<file path="src/rtl/sh_right_pkg.sv">
// -----------------------------------------------------------------------------
// sh_right_pkg
// Shared types and constants for the multi-cycle right shifter.
//   shr_op_t    : operation code (SRL, SRA, ROR, reserved)
//   shr_state_t : controller state encoding
//   W_DEF       : default operand width
// Optional feature macro: SH_RIGHT_ROTATE_EN (see sh_right_step).
// -----------------------------------------------------------------------------
package sh_right_pkg;

    localparam int W_DEF = 32;

    typedef enum logic [1:0] {
        OP_SRL = 2'b00,
        OP_SRA = 2'b01,
        OP_ROR = 2'b10,
        OP_RSV = 2'b11
    } shr_op_t;

    typedef enum logic [1:0] {
        S_IDLE  = 2'b00,
        S_SHIFT = 2'b01,
        S_DONE  = 2'b10
    } shr_state_t;

endpackage : sh_right_pkg

</file>
<file path="src/rtl/sh_right_step.sv">
// -----------------------------------------------------------------------------
// sh_right_step
// Combinational one-bit right step of the working register.
//   sreg_i : current working value (W bits)
//   op_i   : operation (SRL / SRA / ROR / reserved)
//   nxt_o  : working value after one right step
// Fill bit entering the MSB:
//   SRL, reserved : 0
//   SRA           : sreg_i[W-1] (sign replicates, so it stays the captured sign)
//   ROR           : sreg_i[0] when SH_RIGHT_ROTATE_EN is defined, otherwise 0
// Macro: SH_RIGHT_ROTATE_EN enables the rotate path; without it no rotate
// logic is built and OP_ROR behaves exactly like SRL.
// -----------------------------------------------------------------------------
module sh_right_step
    import sh_right_pkg::*;
#(
    parameter int W = W_DEF
) (
    input  logic [W-1:0] sreg_i,
    input  shr_op_t      op_i,
    output logic [W-1:0] nxt_o
);

    logic fill;

    always_comb begin
        fill = 1'b0;
        case (op_i)
            OP_SRA:  fill = sreg_i[W-1];
`ifdef SH_RIGHT_ROTATE_EN
            OP_ROR:  fill = sreg_i[0];
`endif
            default: fill = 1'b0;
        endcase
        nxt_o        = sreg_i >> 1;
        nxt_o[W-1]   = fill;
    end

endmodule : sh_right_step

</file>
<file path="src/rtl/sh_right_seq.sv">
// -----------------------------------------------------------------------------
// sh_right_seq
// Multi-cycle right shifter: shifts a W-bit operand right by 0..W-1 bits,
// one bit per clock, with a start/done handshake.
// Ports:
//   clk       : rising-edge clock
//   rst_n     : asynchronous active-low reset
//   start     : request, sampled only while idle (busy==0)
//   x         : operand, captured on accept
//   shamt     : shift amount, captured on accept
//   op        : 00 SRL, 01 SRA, 10 ROR (macro only, else SRL), 11 acts as SRL
//   busy      : high while a request is in flight (SHIFT or DONE)
//   done      : one-cycle pulse, s valid in that cycle
//   s         : result, held from done until the next accepted start
//   state_dbg : current controller state, for observation only
// Handshake: a request is accepted on a clock edge where start==1 and the
// unit is idle; starts seen while busy (including the DONE cycle) are dropped,
// never queued. done follows edge E(shamt+1) after the accepting edge E0.
// Macro: SH_RIGHT_ROTATE_EN enables rotate-right for op=10.
// -----------------------------------------------------------------------------
module sh_right_seq
    import sh_right_pkg::*;
#(
    parameter int W   = W_DEF,
    parameter int SHW = $clog2(W)
) (
    input  logic           clk,
    input  logic           rst_n,
    input  logic           start,
    input  logic [W-1:0]   x,
    input  logic [SHW-1:0] shamt,
    input  logic [1:0]     op,
    output logic           busy,
    output logic           done,
    output logic [W-1:0]   s,
    output shr_state_t     state_dbg
);

    shr_state_t     state_q, state_d;
    logic [W-1:0]   sreg_q,  sreg_d;
    logic [SHW-1:0] cnt_q,   cnt_d;
    shr_op_t        op_q,    op_d;
    logic [W-1:0]   s_q,     s_d;
    logic [W-1:0]   step_nxt;

    sh_right_step #(.W(W)) u_step (
        .sreg_i (sreg_q),
        .op_i   (op_q),
        .nxt_o  (step_nxt)
    );

    always_ff @(posedge clk or negedge rst_n) begin
        if (!rst_n) begin
            state_q <= S_IDLE;
            sreg_q  <= '0;
            cnt_q   <= '0;
            op_q    <= OP_SRL;
            s_q     <= '0;
        end else begin
            state_q <= state_d;
            sreg_q  <= sreg_d;
            cnt_q   <= cnt_d;
            op_q    <= op_d;
            s_q     <= s_d;
        end
    end

    always_comb begin
        state_d = state_q;
        sreg_d  = sreg_q;
        cnt_d   = cnt_q;
        op_d    = op_q;
        s_d     = s_q;
        case (state_q)
            S_IDLE: begin
                if (start) begin
                    sreg_d  = x;
                    cnt_d   = shamt;
                    op_d    = shr_op_t'(op);
                    state_d = S_SHIFT;
                end
            end
            S_SHIFT: begin
                if (cnt_q != '0) begin
                    sreg_d = step_nxt;
                    cnt_d  = cnt_q - SHW'(1);
                end else begin
                    // Only the finished value ever reaches s.
                    s_d     = sreg_q;
                    state_d = S_DONE;
                end
            end
            S_DONE: begin
                state_d = S_IDLE;
            end
            default: begin
                state_d = S_IDLE;
            end
        endcase
    end

    // done is exactly the one DONE cycle, so it is a pure state decode.
    assign busy      = (state_q != S_IDLE);
    assign done      = (state_q == S_DONE);
    assign s         = s_q;
    assign state_dbg = state_q;

endmodule : sh_right_seq

</file>
<file path="config.mk">
export PLATFORM = asap7
export DESIGN_NAME = sh_right_seq
export DESIGN_NICKNAME = d
export VERILOG_FILES = /design/src/rtl/sh_right_pkg.sv /design/src/rtl/sh_right_step.sv /design/src/rtl/sh_right_seq.sv
export SDC_FILE = /design/constraint.sdc
export NUM_CORES = 1
export LEC_CHECK = 0
export BUFFER_PORTS_ARGS = -buffer_cell BUFx4_ASAP7_75t_R
export CAP_MARGIN = 30
export CORE_ASPECT_RATIO = 0.8
export CORE_MARGIN = 0.5
export CORE_UTILIZATION = 35
export CORNER = WC
export CTS_CLUSTER_SIZE = 28
export DETAILED_ROUTE_END_ITERATION = 16
export HOLD_SLACK_MARGIN = 12.0
export PLACE_DENSITY_LB_ADDON = 0.12
export SYNTH_ARGS = -nofsm -noshare
export SYNTH_HDL_FRONTEND = slang
export SYNTH_SLANG_ARGS = --single-unit
export TNS_END_PERCENT = 30
</file>
<file path="constraint.sdc">
# times in ps, capacitances in fF
create_clock -name clk -period 410 [get_ports clk]
set_input_delay 20.5 -clock clk [delete_from_list [all_inputs] [get_ports clk]]
set_output_delay 20.5 -clock clk [all_outputs]
set_load 5 [all_outputs]
</file>
# Word-level counts from Yosys, hierarchy flattened
# Cells that the tools add are included.
[totals]
latch_bits = 0
mem_count = 0
ram_bits = 0
out_inout_bits = 36
rom_bits = 0
reg_bits = 73
inputBits = 42
wordCells = 34
[op_classes]
n_mux = 10
eq_ne = 7
bitwise_logic = 1
n_div = 0
n_addsub = 1
reduce_logical = 9
shifts = 0
order_cmp = 0
mul = 0
[ops]
columns = ["cell", "n"]
rows = [
  ["$mux W32", 2],
  ["$pmux W32 S2", 1],
  ["$mux W5", 2],
  ["$pmux W5 S2", 1],
  ["$ne A2 B2 Y1 const B", 4],
  ["$reduce_and A2 Y1", 3],
  ["$reduce_bool A5 Y1", 1],
  ["$sub A5 B1 Y5 const B", 1],
  ["$eq A2 B1 Y1 const B", 2],
  ["$mux W2", 2],
  ["$pmux W2 S2", 1],
  ["$reduce_and A4 Y1", 1],
  ["$reduce_bool A2 Y1", 2],
  ["$reduce_and A3 Y1", 1],
  ["$eq A2 B2 Y1 const B", 1],
  ["$logic_not A2 Y1", 1],
  ["$mux W1", 1],
  ["$not A1 Y1", 1],
]

# Logic depth before layout (Yosys ltp)
# Gate-level depths: netlist of the first run.
[logic_depth]
depth_word = 4
depth_mapped = 7
ltp_nobuf = 4

# By module
# Synthesis of the first run repeated with hierarchy kept, for this count alone.
[unflattened]
hier_cells = 432
area_unflattened_um2 = 57.591
[modules_own_cells]
columns = ["mod", "cells_per_inst", "seq_area_each_um2", "n_inst", "area_per_inst_um2"]
rows = [
  ["sh_right_seq", 398, 27.673, 1, 55.098],
  ["sh_right_step", 34, 0.000, 1, 2.493],
]

# Least setup slack after synthesis of the first run
# No wires, ideal clock.
[synth_timing]
path_kind = "reg-to-reg"
start = "reg state_q[1] (netlist: state_dbg[1])"
end = "reg sreg_q[21]"
n_path_buf = 2
setup_time_ps = 34.0
slack_ps = 22.4
required_ps = 376.0
period_less_slack_ps = 387.6
path_stages_with_launch = 7
t_arrival_ps = 353.6
cell_sequence = "DFFASRHQNx1 INVx1 BUFx2 OA31x2 BUFx6f AO21x1 OA21x2"
[synth_between]
elab_chain_cells = 3
elab_cells_between_ends = 7
cone_classes = "eq/ne: 3; mux: 1; reduce/logical: 3"
[synth_rtl]
columns = ["item", "line", "text"]
rows = [
  ["start, declared", "sh_right_seq.sv:39", "shr_state_t state_q, state_d;"],
  ["start signal, assigned", "sh_right_seq.sv:60", "state_q <= state_d;"],
  ["$eq A2 B1 Y1 or $logic_not A2 Y1 (tied branches)", "sh_right_seq.sv:74", "case (state_q)"],
  ["$ne A2 B2 Y1 (no source line) or $reduce_bool A2 Y1 (tied branches)", "n/a", ""],
  ["$reduce_and A3 Y1 (no source line)", "n/a", ""],
  ["end signal, assigned", "sh_right_seq.sv:61", "sreg_q <= sreg_d;"],
  ["end, declared", "sh_right_seq.sv:40", "logic [W-1:0] sreg_q, sreg_d;"],
]
# Parallel ways exist; a longest one is shown, timed or not.
# A chain may end at the register's enable or synchronous reset.

# Final worst setup path of the first run
[layout_timing]
start = "reg cnt_q[0]"
end = "reg s_q[13] (netlist: s[13])"
[layout_between]
elab_chain_cells = 3
[layout_rtl]
columns = ["item", "line", "text"]
rows = [
  ["start, declared", "sh_right_seq.sv:41", "logic [SHW-1:0] cnt_q, cnt_d;"],
  ["start signal, assigned", "sh_right_seq.sv:62", "cnt_q <= cnt_d;"],
  ["$reduce_bool A5 Y1", "sh_right_seq.sv:84", "if (cnt_q != '0) begin"],
  ["$not A1 Y1 (no source line)", "n/a", ""],
  ["$reduce_and A2 Y1 (no source line)", "n/a", ""],
  ["end signal, assigned", "sh_right_seq.sv:58", "s_q <= '0;"],
  ["end signal, assigned", "sh_right_seq.sv:64", "s_q <= s_d;"],
  ["end, declared", "sh_right_seq.sv:43", "logic [W-1:0] s_q, s_d;"],
]
# No other way between the ends.

==> results of run 1 <==
[logic make-up (layout without fill, tap and decap cells)]
family,Yosys count,after routing,synth area share
simple gates,90,90,0.1491
other cells,1,73,0.0007804
compound gates,139,139,0.2443
flops,73,73,0.4938
buf+inv,103,239,0.1121
[final timing paths]
path	end
worst max-delay path	s[13]
worst min-delay path	cnt_q[2]
worst max register to register	s[13]
worst min register to register	s[0]
max in group asynchronous	s[22]
min in group asynchronous	sreg_q[28]
[cell usage in the layout, fill, tap and decap left out]
cell,netlist,routed
BUFx4,0,86
DFFASRHQNx1,73,73
TIEHIx1,1,73
INVx1,69,68
BUFx2,20,66
AO21x1,65,65
OA21x2,61,61
NAND2x1,37,37
OR3x1,32,32
AND2x2,5,5
BUFx6f,6,5
AND3x1,4,4
BUFx3,2,4
INVx4,1,3
OR4x1,3,3
INVx2,1,2
NAND3x1,2,2
OAI21x1,2,2
AOI22x1,2,2
AO32x1,2,2
AND4x1,2,2
AOI21x1,2,2
BUFx10,0,2
AND5x2,1,1
OA31x2,1,1
AND5x1,1,1
AO22x1,1,1
OR5x1,1,1
OR2x2,1,1
OA211x2,1,1
NOR2x1,1,1
AOI211x1,1,1
AO221x1,1,1
INVx3,0,1
BUFx8,0,1
BUFx5,0,1
[final cells by class]
type | count | area share
Clock inverter | 3 | 0.003345
Timing Repair Buffer | 152 | 0.1861
Tie cell | 73 | 0.04309
Sequential cell | 73 | 0.3735
Clock buffer | 13 | 0.02125
Multi-Input combinational cell | 229 | 0.2975
Tap cell | 82 | 0.03227
Inverter | 71 | 0.04290
[report_power, final]
group | internal, W | total, W | switching, W | leakage, nW
clock network | 0.0000577 | 0.000116 | 0.0000584 | 31.5
registers | 0.000295 | 0.000341 | 0.0000463 | 189
logic | 0.000303 | 0.000584 | 0.000281 | 506
[worst max-delay path, delay by kind of cell (launching register included)]
kind	cells	cell delay, ps
AND/OR/NAND/NOR	3	145
buffers and inverters	1	53
AO/OA/AOI/OAI	1	36
flip-flops	1	120
[metal layers]
layer  global-route usage  part of all wire  wire, um
M5                0.01792             0.023        26
M7                      0                 0         0
M6                      0                 0         0
M4                0.03121             0.080        91
M2                 0.1878              0.44       502
M3                 0.1436              0.46       518
[flip-flops by register name, summed over array words and instances (netlist names)]
signal / count
s: 32
op_q: 2
state_dbg: 2
sreg_q: 32
cnt_q: 5
[what timing repair did]
action | 4_1_cts | 5_1_grt
hold buffers | 46 | 5
hold endpoints to repair | 60 | 18
setup endpoints to repair | 0 | 5
resized for setup | 0 | 2
setup buffers | 0 | 4
[per-stage QoR]
| stage | hold WS [ps] | power, W | setup slack [ps] | util | area (um^2) |
|---|---|---|---|---|---|
| after floorplan | -7.748 | 0.0008126 | 22.40 | - | 59.19 |
| after global placement | 48.95 | 0.0009151 | 19.37 | 0.4372 | 68.22 |
| after detailed placement | 48.35 | 0.0009174 | 17.32 | 0.4372 | 68.22 |
| after CTS | 12.00 | 0.001044 | 4.200 | 0.4704 | 73.40 |
| after global routing | 14.03 | 0.001083 | 0.7704 | 0.4749 | 74.10 |
| final | 21.57 | 0.001042 | 8.172 | 0.4749 | 74.10 |
==> metrics, run 1 <==
largest incremental delay on the critical path=120 ps; DP Cell Count=625; r2r worst-path depth=5; final wirelength=1138 um; cell type with the largest total area after synthesis=DFFASRHQNx1; flip-flop and latch area=27.67 um^2; highest ir drop seen on vdd=4.074 mV; Max transition margin=0.4217; sequence of cells on the critical path=NAND2x1, OR5x1, BUFx6f, NAND2x1, OA21x2; initial core utilization=0.3592; maximum number of pins on one net before global-route repair=48; routability-driven placement congestion ratio=0.5417; layout cell share with drive strength beyond 1=0.3925; average wire per cell in the routed design=1.635 um; commonest cells in the synthesized netlist=DFFASRHQNx1 (73), INVx1 (69), AO21x1 (65); area of combinational cells with multiple inputs=22.05 um^2; max frequency=2489 MHz; Worst Path Arrival=466 ps; summed instance area of the synthesized netlist=56.05 um^2; Netlist cell types=33; final clock period utilization by the worst path=0.9801; Total Die Area=186.6 um^2; global-route wire length before repair=1814 um; sum of net half-perimeters after detailed placement=761.8 um; Skew-Pair Late Insertion Delay=93 ps; Final Slew Violations=0; clock tree from TritonCTS=done; kind of start point of the critical path=flop; clock transition at the registers of the reported paths=35 ps; Lkg Pwr=726.1 nW; vias=4246; maximum fanout along the worst path=37; filler instances=856; number of nets with antenna violations after detailed routing=0; hold path cells=4; number of placement rows=41; syn_area_per_cell=0.1380 um^2; pwr dens=14060 nW/um^2; Worst setup EP type=flop; Setup-failing EPs final=0; vias per cell=6.101; clock sink count=73; number of antenna diodes=0; cell types occupying the most area after synthesis=DFFASRHQNx1 (49%), OA21x2 (11%), AO21x1 (10%), NAND2x1 (5.8%), INVx1 (5.4%); worst setup slack for register-to-register paths=8 ps; setup clock skew after layout=6.190 ps; fraction of registers with async set or reset after synthesis=1.000; horizontal extent of the die=15.15 um; Max-cap violations=0; Synthesis Warnings=1; layout-stage area growth over the synthesis result=32.20%; most common cell in the netlist=DFFASRHQNx1; number of nets in the final layout=651; all-layer global routing usage=0.07696; worst min-delay path category=input port to flop; register area share after synthesis=0.4938; number of optimization iterations in the first detailed-route pass=4; via count of the first global-routing pass=3896; CTS root buf=BUFx4; clk buf depth=2; Chip Height=12.32 um; slew of the pin with the lowest slew margin=185.1 ps; number of hold-slack violations in the final timing report=0; htree depth=3; final routed DRC violation total=0; critical path launch point=cnt_q[0]; kind of critical path=flop to flop; number of register bits inferred by synthesis=73; library cell contributing the largest single delay on the critical path=DFFASRHQNx1; Std-Cell Core Area=156.0 um^2; area fraction of the dominant cell type after synthesis=0.4938; hold_sp=shamt[2]; TritonCTS buffer count=9; I/O pin total=78; post-route setup TNS=0 ps; post-synthesis instance total=406; 1st-iter DRT viols=89; Final Instance Count excl. Fillers=696; setup repair after global routing missed its margin=false; grt ovf=0; minimum clock period=401.8 ps; reg-to-reg critical path startpoint=cnt_q[0]; outcome=complete, no violations; cell with the most instances on the worst path=NAND2x1; CP required=475 ps; Most used DFF post-synth=DFFASRHQNx1; # port buffers=77
Note: power is estimated with default switching activity, not from simulation.
==> run 2: changes to the inputs <==
--- a/config.mk
+++ b/config.mk
@@ -11,8 +11,10 @@
 export CORE_MARGIN = 0.5
 export CORE_UTILIZATION = 35
 export CORNER = WC
+export CTS_BUF_LIST = BUFx2_ASAP7_75t_R BUFx4_ASAP7_75t_R BUFx8_ASAP7_75t_R
 export CTS_CLUSTER_SIZE = 28
 export DETAILED_ROUTE_END_ITERATION = 16
+export GPL_ROUTABILITY_DRIVEN = 0
 export HOLD_SLACK_MARGIN = 12.0
 export PLACE_DENSITY_LB_ADDON = 0.12
 export SYNTH_ARGS = -nofsm -noshare
==> run 2 against run 1 <==
Effect of this change:
- critical endpoint unchanged
- clock power shrank 12%
- final cell count did not move
- critical path depth stayed put
- wire length is 0.62% higher
- die area stayed put
- power fell by 1.3%
- via count rose by 0.14%
- highest routed layer unchanged
- non-clock buffer count stayed put
- first-iteration DRC count decreased by 13%
- largest cell class unchanged
==> metrics, run 2 (synthesis gave the netlist of run 1 again) <==
clk buf depth=2; most common cell after layout, fill and taps aside=BUFx4; final clock period utilization by the worst path=0.9796; clock transition at the registers of the reported paths=35 ps; sum of net half-perimeters after detailed placement=761.8 um; CTS root buf=BUFx4; Final Slew Violations=0; Std-Cell Core Area=156.0 um^2; horizontal extent of the die=15.15 um; CP required=475 ps; final wirelength=1145 um; number of hold-slack violations in the final timing report=0; Skew-Pair Late Insertion Delay=93 ps; setup clock skew after layout=6.606 ps; Max transition margin=0.4217; vias per cell=6.109; slew of the pin with the lowest slew margin=185.0 ps; 1st-iter DRT viols=77; Chip Height=12.32 um; number of antenna diodes=0; Total Die Area=186.6 um^2; finished layout cell area=73.80 um^2; clock sink count=73; vias=4252; # port buffers=77; grt ovf=0; Lkg Pwr=719.0 nW; TritonCTS buffer count=9; global-route wire length before repair=1822 um; layout cell share with drive strength beyond 1=0.3925; number of nets in the final layout=651; number of nets with antenna violations after detailed routing=0; post-route setup TNS=0 ps; Worst setup EP type=flop; kind of start point of the critical path=flop; max frequency=2490 MHz; initial core utilization=0.3592; placed inst area=68.22 um^2; average wire per cell in the routed design=1.645 um; maximum fanout along the worst path=37; worst min-delay path category=input port to flop; via count of the first global-routing pass=3911; M4 routed wirelength=82 um; most frequent cells in the layout=BUFx4 (86), DFFASRHQNx1 (73), TIEHIx1 (73); highest ir drop seen on vdd=4.068 mV; Max-cap violations=0; number of placement rows=41; setup repair after global routing missed its margin=false; minimum clock period=401.6 ps; outcome=complete, no violations; all-layer global routing usage=0.07735; Worst Path Arrival=466 ps; number of optimization iterations in the first detailed-route pass=3; layout-stage area growth over the synthesis result=31.68%; clock tree from TritonCTS=done; maximum number of pins on one net before global-route repair=48; I/O pin total=78; routed length on M2=509 um; pwr dens=13920 nW/um^2; final routed DRC violation total=0; kind of critical path=flop to flop; htree depth=3; Setup-failing EPs final=0; length of routed M3 wiring=526 um
==> run 2: cell count changes in the layout (fill, tap and decap cells not counted) <==
cell    delta
INVx2      +2
BUFx10     -2
==> run 2: what timing repair did <==
item                                    4_1_cts  5_1_grt
gates resized for setup                       0        2
endpoints found under the setup margin        0        5
hold buffers                                 47        4
setup buffers                                 0        4
endpoints found under the hold margin        61       18
==> run 2: final timing paths <==
path                              end  startpoint  slack [ps]  cells past startpoint
max in group asynchronous  sreg_q[20]       rst_n         300                      5
hold reg to reg                  s[0]   sreg_q[0]          81                      1
setup / recovery                s[13]    cnt_q[0]           8                      5
setup reg to reg                s[13]    cnt_q[0]           8                      5
min in group asynchronous  sreg_q[28]       rst_n          35                      5
hold / removal               cnt_q[2]    shamt[2]          22                      4
==> run 2: worst max-delay path, cell delays in order (launching register included) <==
cell         delay (ps)
DFFASRHQNx1         120
NAND2x1              27
OR5x1                86
BUFx6f               53
NAND2x1              32
OA21x2               36
==> run 2: per-layer routing <==
layer / GRT usage / part of all wire / up-vias
M1: - / - / 1658
M2: 0.1878 / 0.44 / 2350
M3: 0.1449 / 0.46 / 194
M4: 0.03121 / 0.072 / 50
M5: 0.01837 / 0.024 / 0
M6: 0 / 0 / 0
M7: 0 / 0 / -
==> run 2: power breakdown <==
part	switching, W	leakage [nW]	internal (W)
Sequential	0.0000463	189	0.000295
Clock	0.0000588	24.4	0.0000428
Combinational	0.000281	506	0.000303
==> run 2: metrics by stage <==
step / setup slack (ps) / cells / total power [W] / hold WS [ps] / utilization
5_1_grt: 0.7923 / 696 / 0.001068 / 13.65 / 0.4730
6_report: 8.363 / 696 / 0.001028 / 21.85 / 0.4730
4_1_cts: 3.927 / 688 / 0.001029 / 12.10 / 0.4690
3_3_place_gp: 19.37 / 625 / 0.0009151 / 48.95 / 0.4372
2_1_floorplan: 22.40 / 478 / 0.0008126 / -7.748 / -
3_5_place_dp: 17.32 / 625 / 0.0009174 / 48.35 / 0.4372
==> run 2: cell type report <==
| cell class | count | area, um^2 |
|---|---|---|
| clock buffers | 11 | 1.166 |
| inverters | 71 | 3.178 |
| fillers | 858 | 82.22 |
| repair buffers | 152 | 13.79 |
| well taps | 82 | 2.391 |
| flip-flops and latches | 73 | 27.67 |
| tie cells | 73 | 3.193 |
| clock inverters | 5 | 0.3645 |
| multi-input cells | 229 | 22.05 |
==> run 3: changes to the inputs <==
--- a/config.mk
+++ b/config.mk
@@ -7,6 +7,8 @@
 export LEC_CHECK = 0
 export BUFFER_PORTS_ARGS = -buffer_cell BUFx4_ASAP7_75t_R
 export CAP_MARGIN = 30
+export CELL_PAD_IN_SITES_DETAIL_PLACEMENT = 1
+export CELL_PAD_IN_SITES_GLOBAL_PLACEMENT = 2
 export CORE_ASPECT_RATIO = 0.8
 export CORE_MARGIN = 0.5
 export CORE_UTILIZATION = 35
==> run 3 against run 2 <==
Effect of this change:
- critical path depth grew 1
- wire length grew 5.8%
- utilization grew 0.14 points
- highest routed layer unchanged
- count of clock-buffer cells in the layout shrank 1
- sequential cell count is the same
==> metrics, run 3 (synthesis gave the netlist of run 1 again) <==
highest ir drop seen on vdd=3.454 mV; number of antenna diodes=0; kind of start point of the critical path=flop; number of optimization iterations in the first detailed-route pass=3; worst setup slack for register-to-register paths=6 ps; worst min-delay path category=input port to flop; kind of critical path=flop to flop; Worst setup EP type=flop; Setup-failing EPs final=0; grt ovf=0; placed inst area=68.12 um^2; logic gate share of total power=0.572; sequence of cells on the critical path=BUFx3, BUFx2, OA31x2, INVx5, AOI22x1, BUFx2; CP Buf/Inv Count=4; endpoint with the worst hold slack=cnt_q[0]; r2r worst-path depth=6; Worst Path Arrival=469 ps; clock transition at the registers of the reported paths=36 ps; layout-stage area growth over the synthesis result=32.07%; clock tree from TritonCTS=done; Total Die Area=186.6 um^2; # port buffers=77; maximum number of pins on one net before global-route repair=45; Final Slew Violations=0; maximum fanout along the worst path=34; I/O pin total=78; utilization after layout=0.4744; flip-flop and latch area=27.67 um^2; final wirelength=1211 um; Chip Height=12.32 um; vias per cell=6.111; pwr dens=13880 nW/um^2; max frequency=2474 MHz; slew of the pin with the lowest slew margin=133.9 ps; Lkg Pwr=729.2 nW; Critical R2R Capture=cnt_q[3]; final total power=0.001027 W; number of hold-slack violations in the final timing report=0; outcome=complete, no violations; post-route setup TNS=0 ps; clock sink count=73; final routed DRC violation total=0; most common cell after layout, fill and taps aside=BUFx4; largest incremental delay on the critical path=109 ps; Std-Cell Core Area=156.0 um^2; fraction of power consumed by sequential logic=0.330; layout cell share with drive strength beyond 1=0.3925; all-layer global routing usage=0.08307; most frequent cells in the layout=BUFx4 (86), DFFASRHQNx1 (73), TIEHIx1 (73); setup repair after global routing missed its margin=true; cell family contributing the most delay on the critical path=buffers and inverters; htree depth=3; Clk network pwr share=0.098; average wire per cell in the routed design=1.740 um; number of nets in the final layout=652; reg-to-reg critical path startpoint=state_dbg[0]; initial core utilization=0.3592; CTS root buf=BUFx4; finished layout cell area=74.02 um^2; CP required=475 ps; Sw Ratio=0.3778; number of nets with antenna violations after detailed routing=0; 1st-iter DRT viols=74; via count of the first global-routing pass=4170; TritonCTS buffer count=9; minimum clock period=404.2 ps; setup clock skew after layout=6.533 ps; number of placement rows=41; clk buf depth=2; filler instances=1085; library cell contributing the largest single delay on the critical path=DFFASRHQNx1; hold_sp=shamt[0]; final clock period utilization by the worst path=0.9859; global-route wire length before repair=1967 um; switching power summed over all nets=0.0003881 W; vias=4253; area of combinational cells with multiple inputs=22.05 um^2; Skew-Pair Late Insertion Delay=94 ps; Max-cap violations=0; horizontal extent of the die=15.15 um; worst path setup slack after routing=5.781 ps; pre-CTS worst setup slack=23.00 ps; cell with the most instances on the worst path=BUFx2; hold path cells=4; sum of net half-perimeters after detailed placement=805.9 um; internal power consumption=0.0006384 W; Max transition margin=0.5816
==> run 3: changes by cell type in the layout (fill, tap and decap cells not counted) <==
cell    delta
BUFx2      -3
BUFx4f     +3
BUFx6f     -3
INVx3      +3
BUFx10     +2
INVx2      -2
INVx4      -2
BUFx3      +1
INVx5      +1
==> run 3: timing repair <==
item / CTS / global route
setup buffers: 3 / 0
hold endpoints to repair: 80 / 3
hold buffers: 49 / 3
cloned: 0 / 0
pin swaps: 0 / 1
setup endpoints to repair: 4 / 55
==> run 3: through the flow <==
step / std cells / hold slack (ps)
floorplan: 478 / -7.748
global placement: 626 / 61.37
detailed placement: 626 / 61.41
CTS: 693 / 12.48
global route: 696 / 12.07
finish: 696 / 19.46
==> run 3: routing by layer <==
metal,GRT usage,routed length (um),vias up
M7,0,0,-
M6,0,0,0
M5,0.02800,43,0
M4,0.02909,68,53
M3,0.1609,580,173
M2,0.1919,519,2368
M1,-,-,1659
==> run 3: cell type report <==
class | instances | share of cell area
multi-input cells | 229 | 0.2978
inverters | 71 | 0.04314
repair buffers | 153 | 0.1899
well taps | 82 | 0.03230
clock buffers | 10 | 0.01477
clock inverters | 5 | 0.005121
tie cells | 73 | 0.04314
flip-flops and latches | 73 | 0.3738
==> run 3: worst max-delay path by stage <==
stage,cells after the start,endpoint,start,slack (ps)
6_report,6,cnt_q[3],state_dbg[0],6
5_1_grt,6,sreg_q[5],state_dbg[0],-7
4_1_cts,3,busy,state_dbg[1],1
3_5_place_dp,5,sreg_q[6],state_dbg[0],23
3_3_place_gp,5,sreg_q[15],state_dbg[0],30
2_1_floorplan,6,sreg_q[21],state_dbg[1],22
==> run 3: power groups by stage <==
stage / combinational, W / clock (W) / sequential [W]
after floorplan: 0.000470 / 0 / 0.000342
after global placement: 0.000568 / 0 / 0.000344
after detailed placement: 0.000572 / 0 / 0.000346
after CTS: 0.000588 / 0.000103 / 0.000340
after global routing: 0.000617 / 0.000108 / 0.000344
final: 0.000588 / 0.000100 / 0.000339
==> run 3: worst register-to-register path, delay by kind of cell, from the launching register on <==
kind	cells	stage delay, ps
AO/OA/AOI/OAI	2	102
buffers and inverters	4	166
flip-flops	1	109
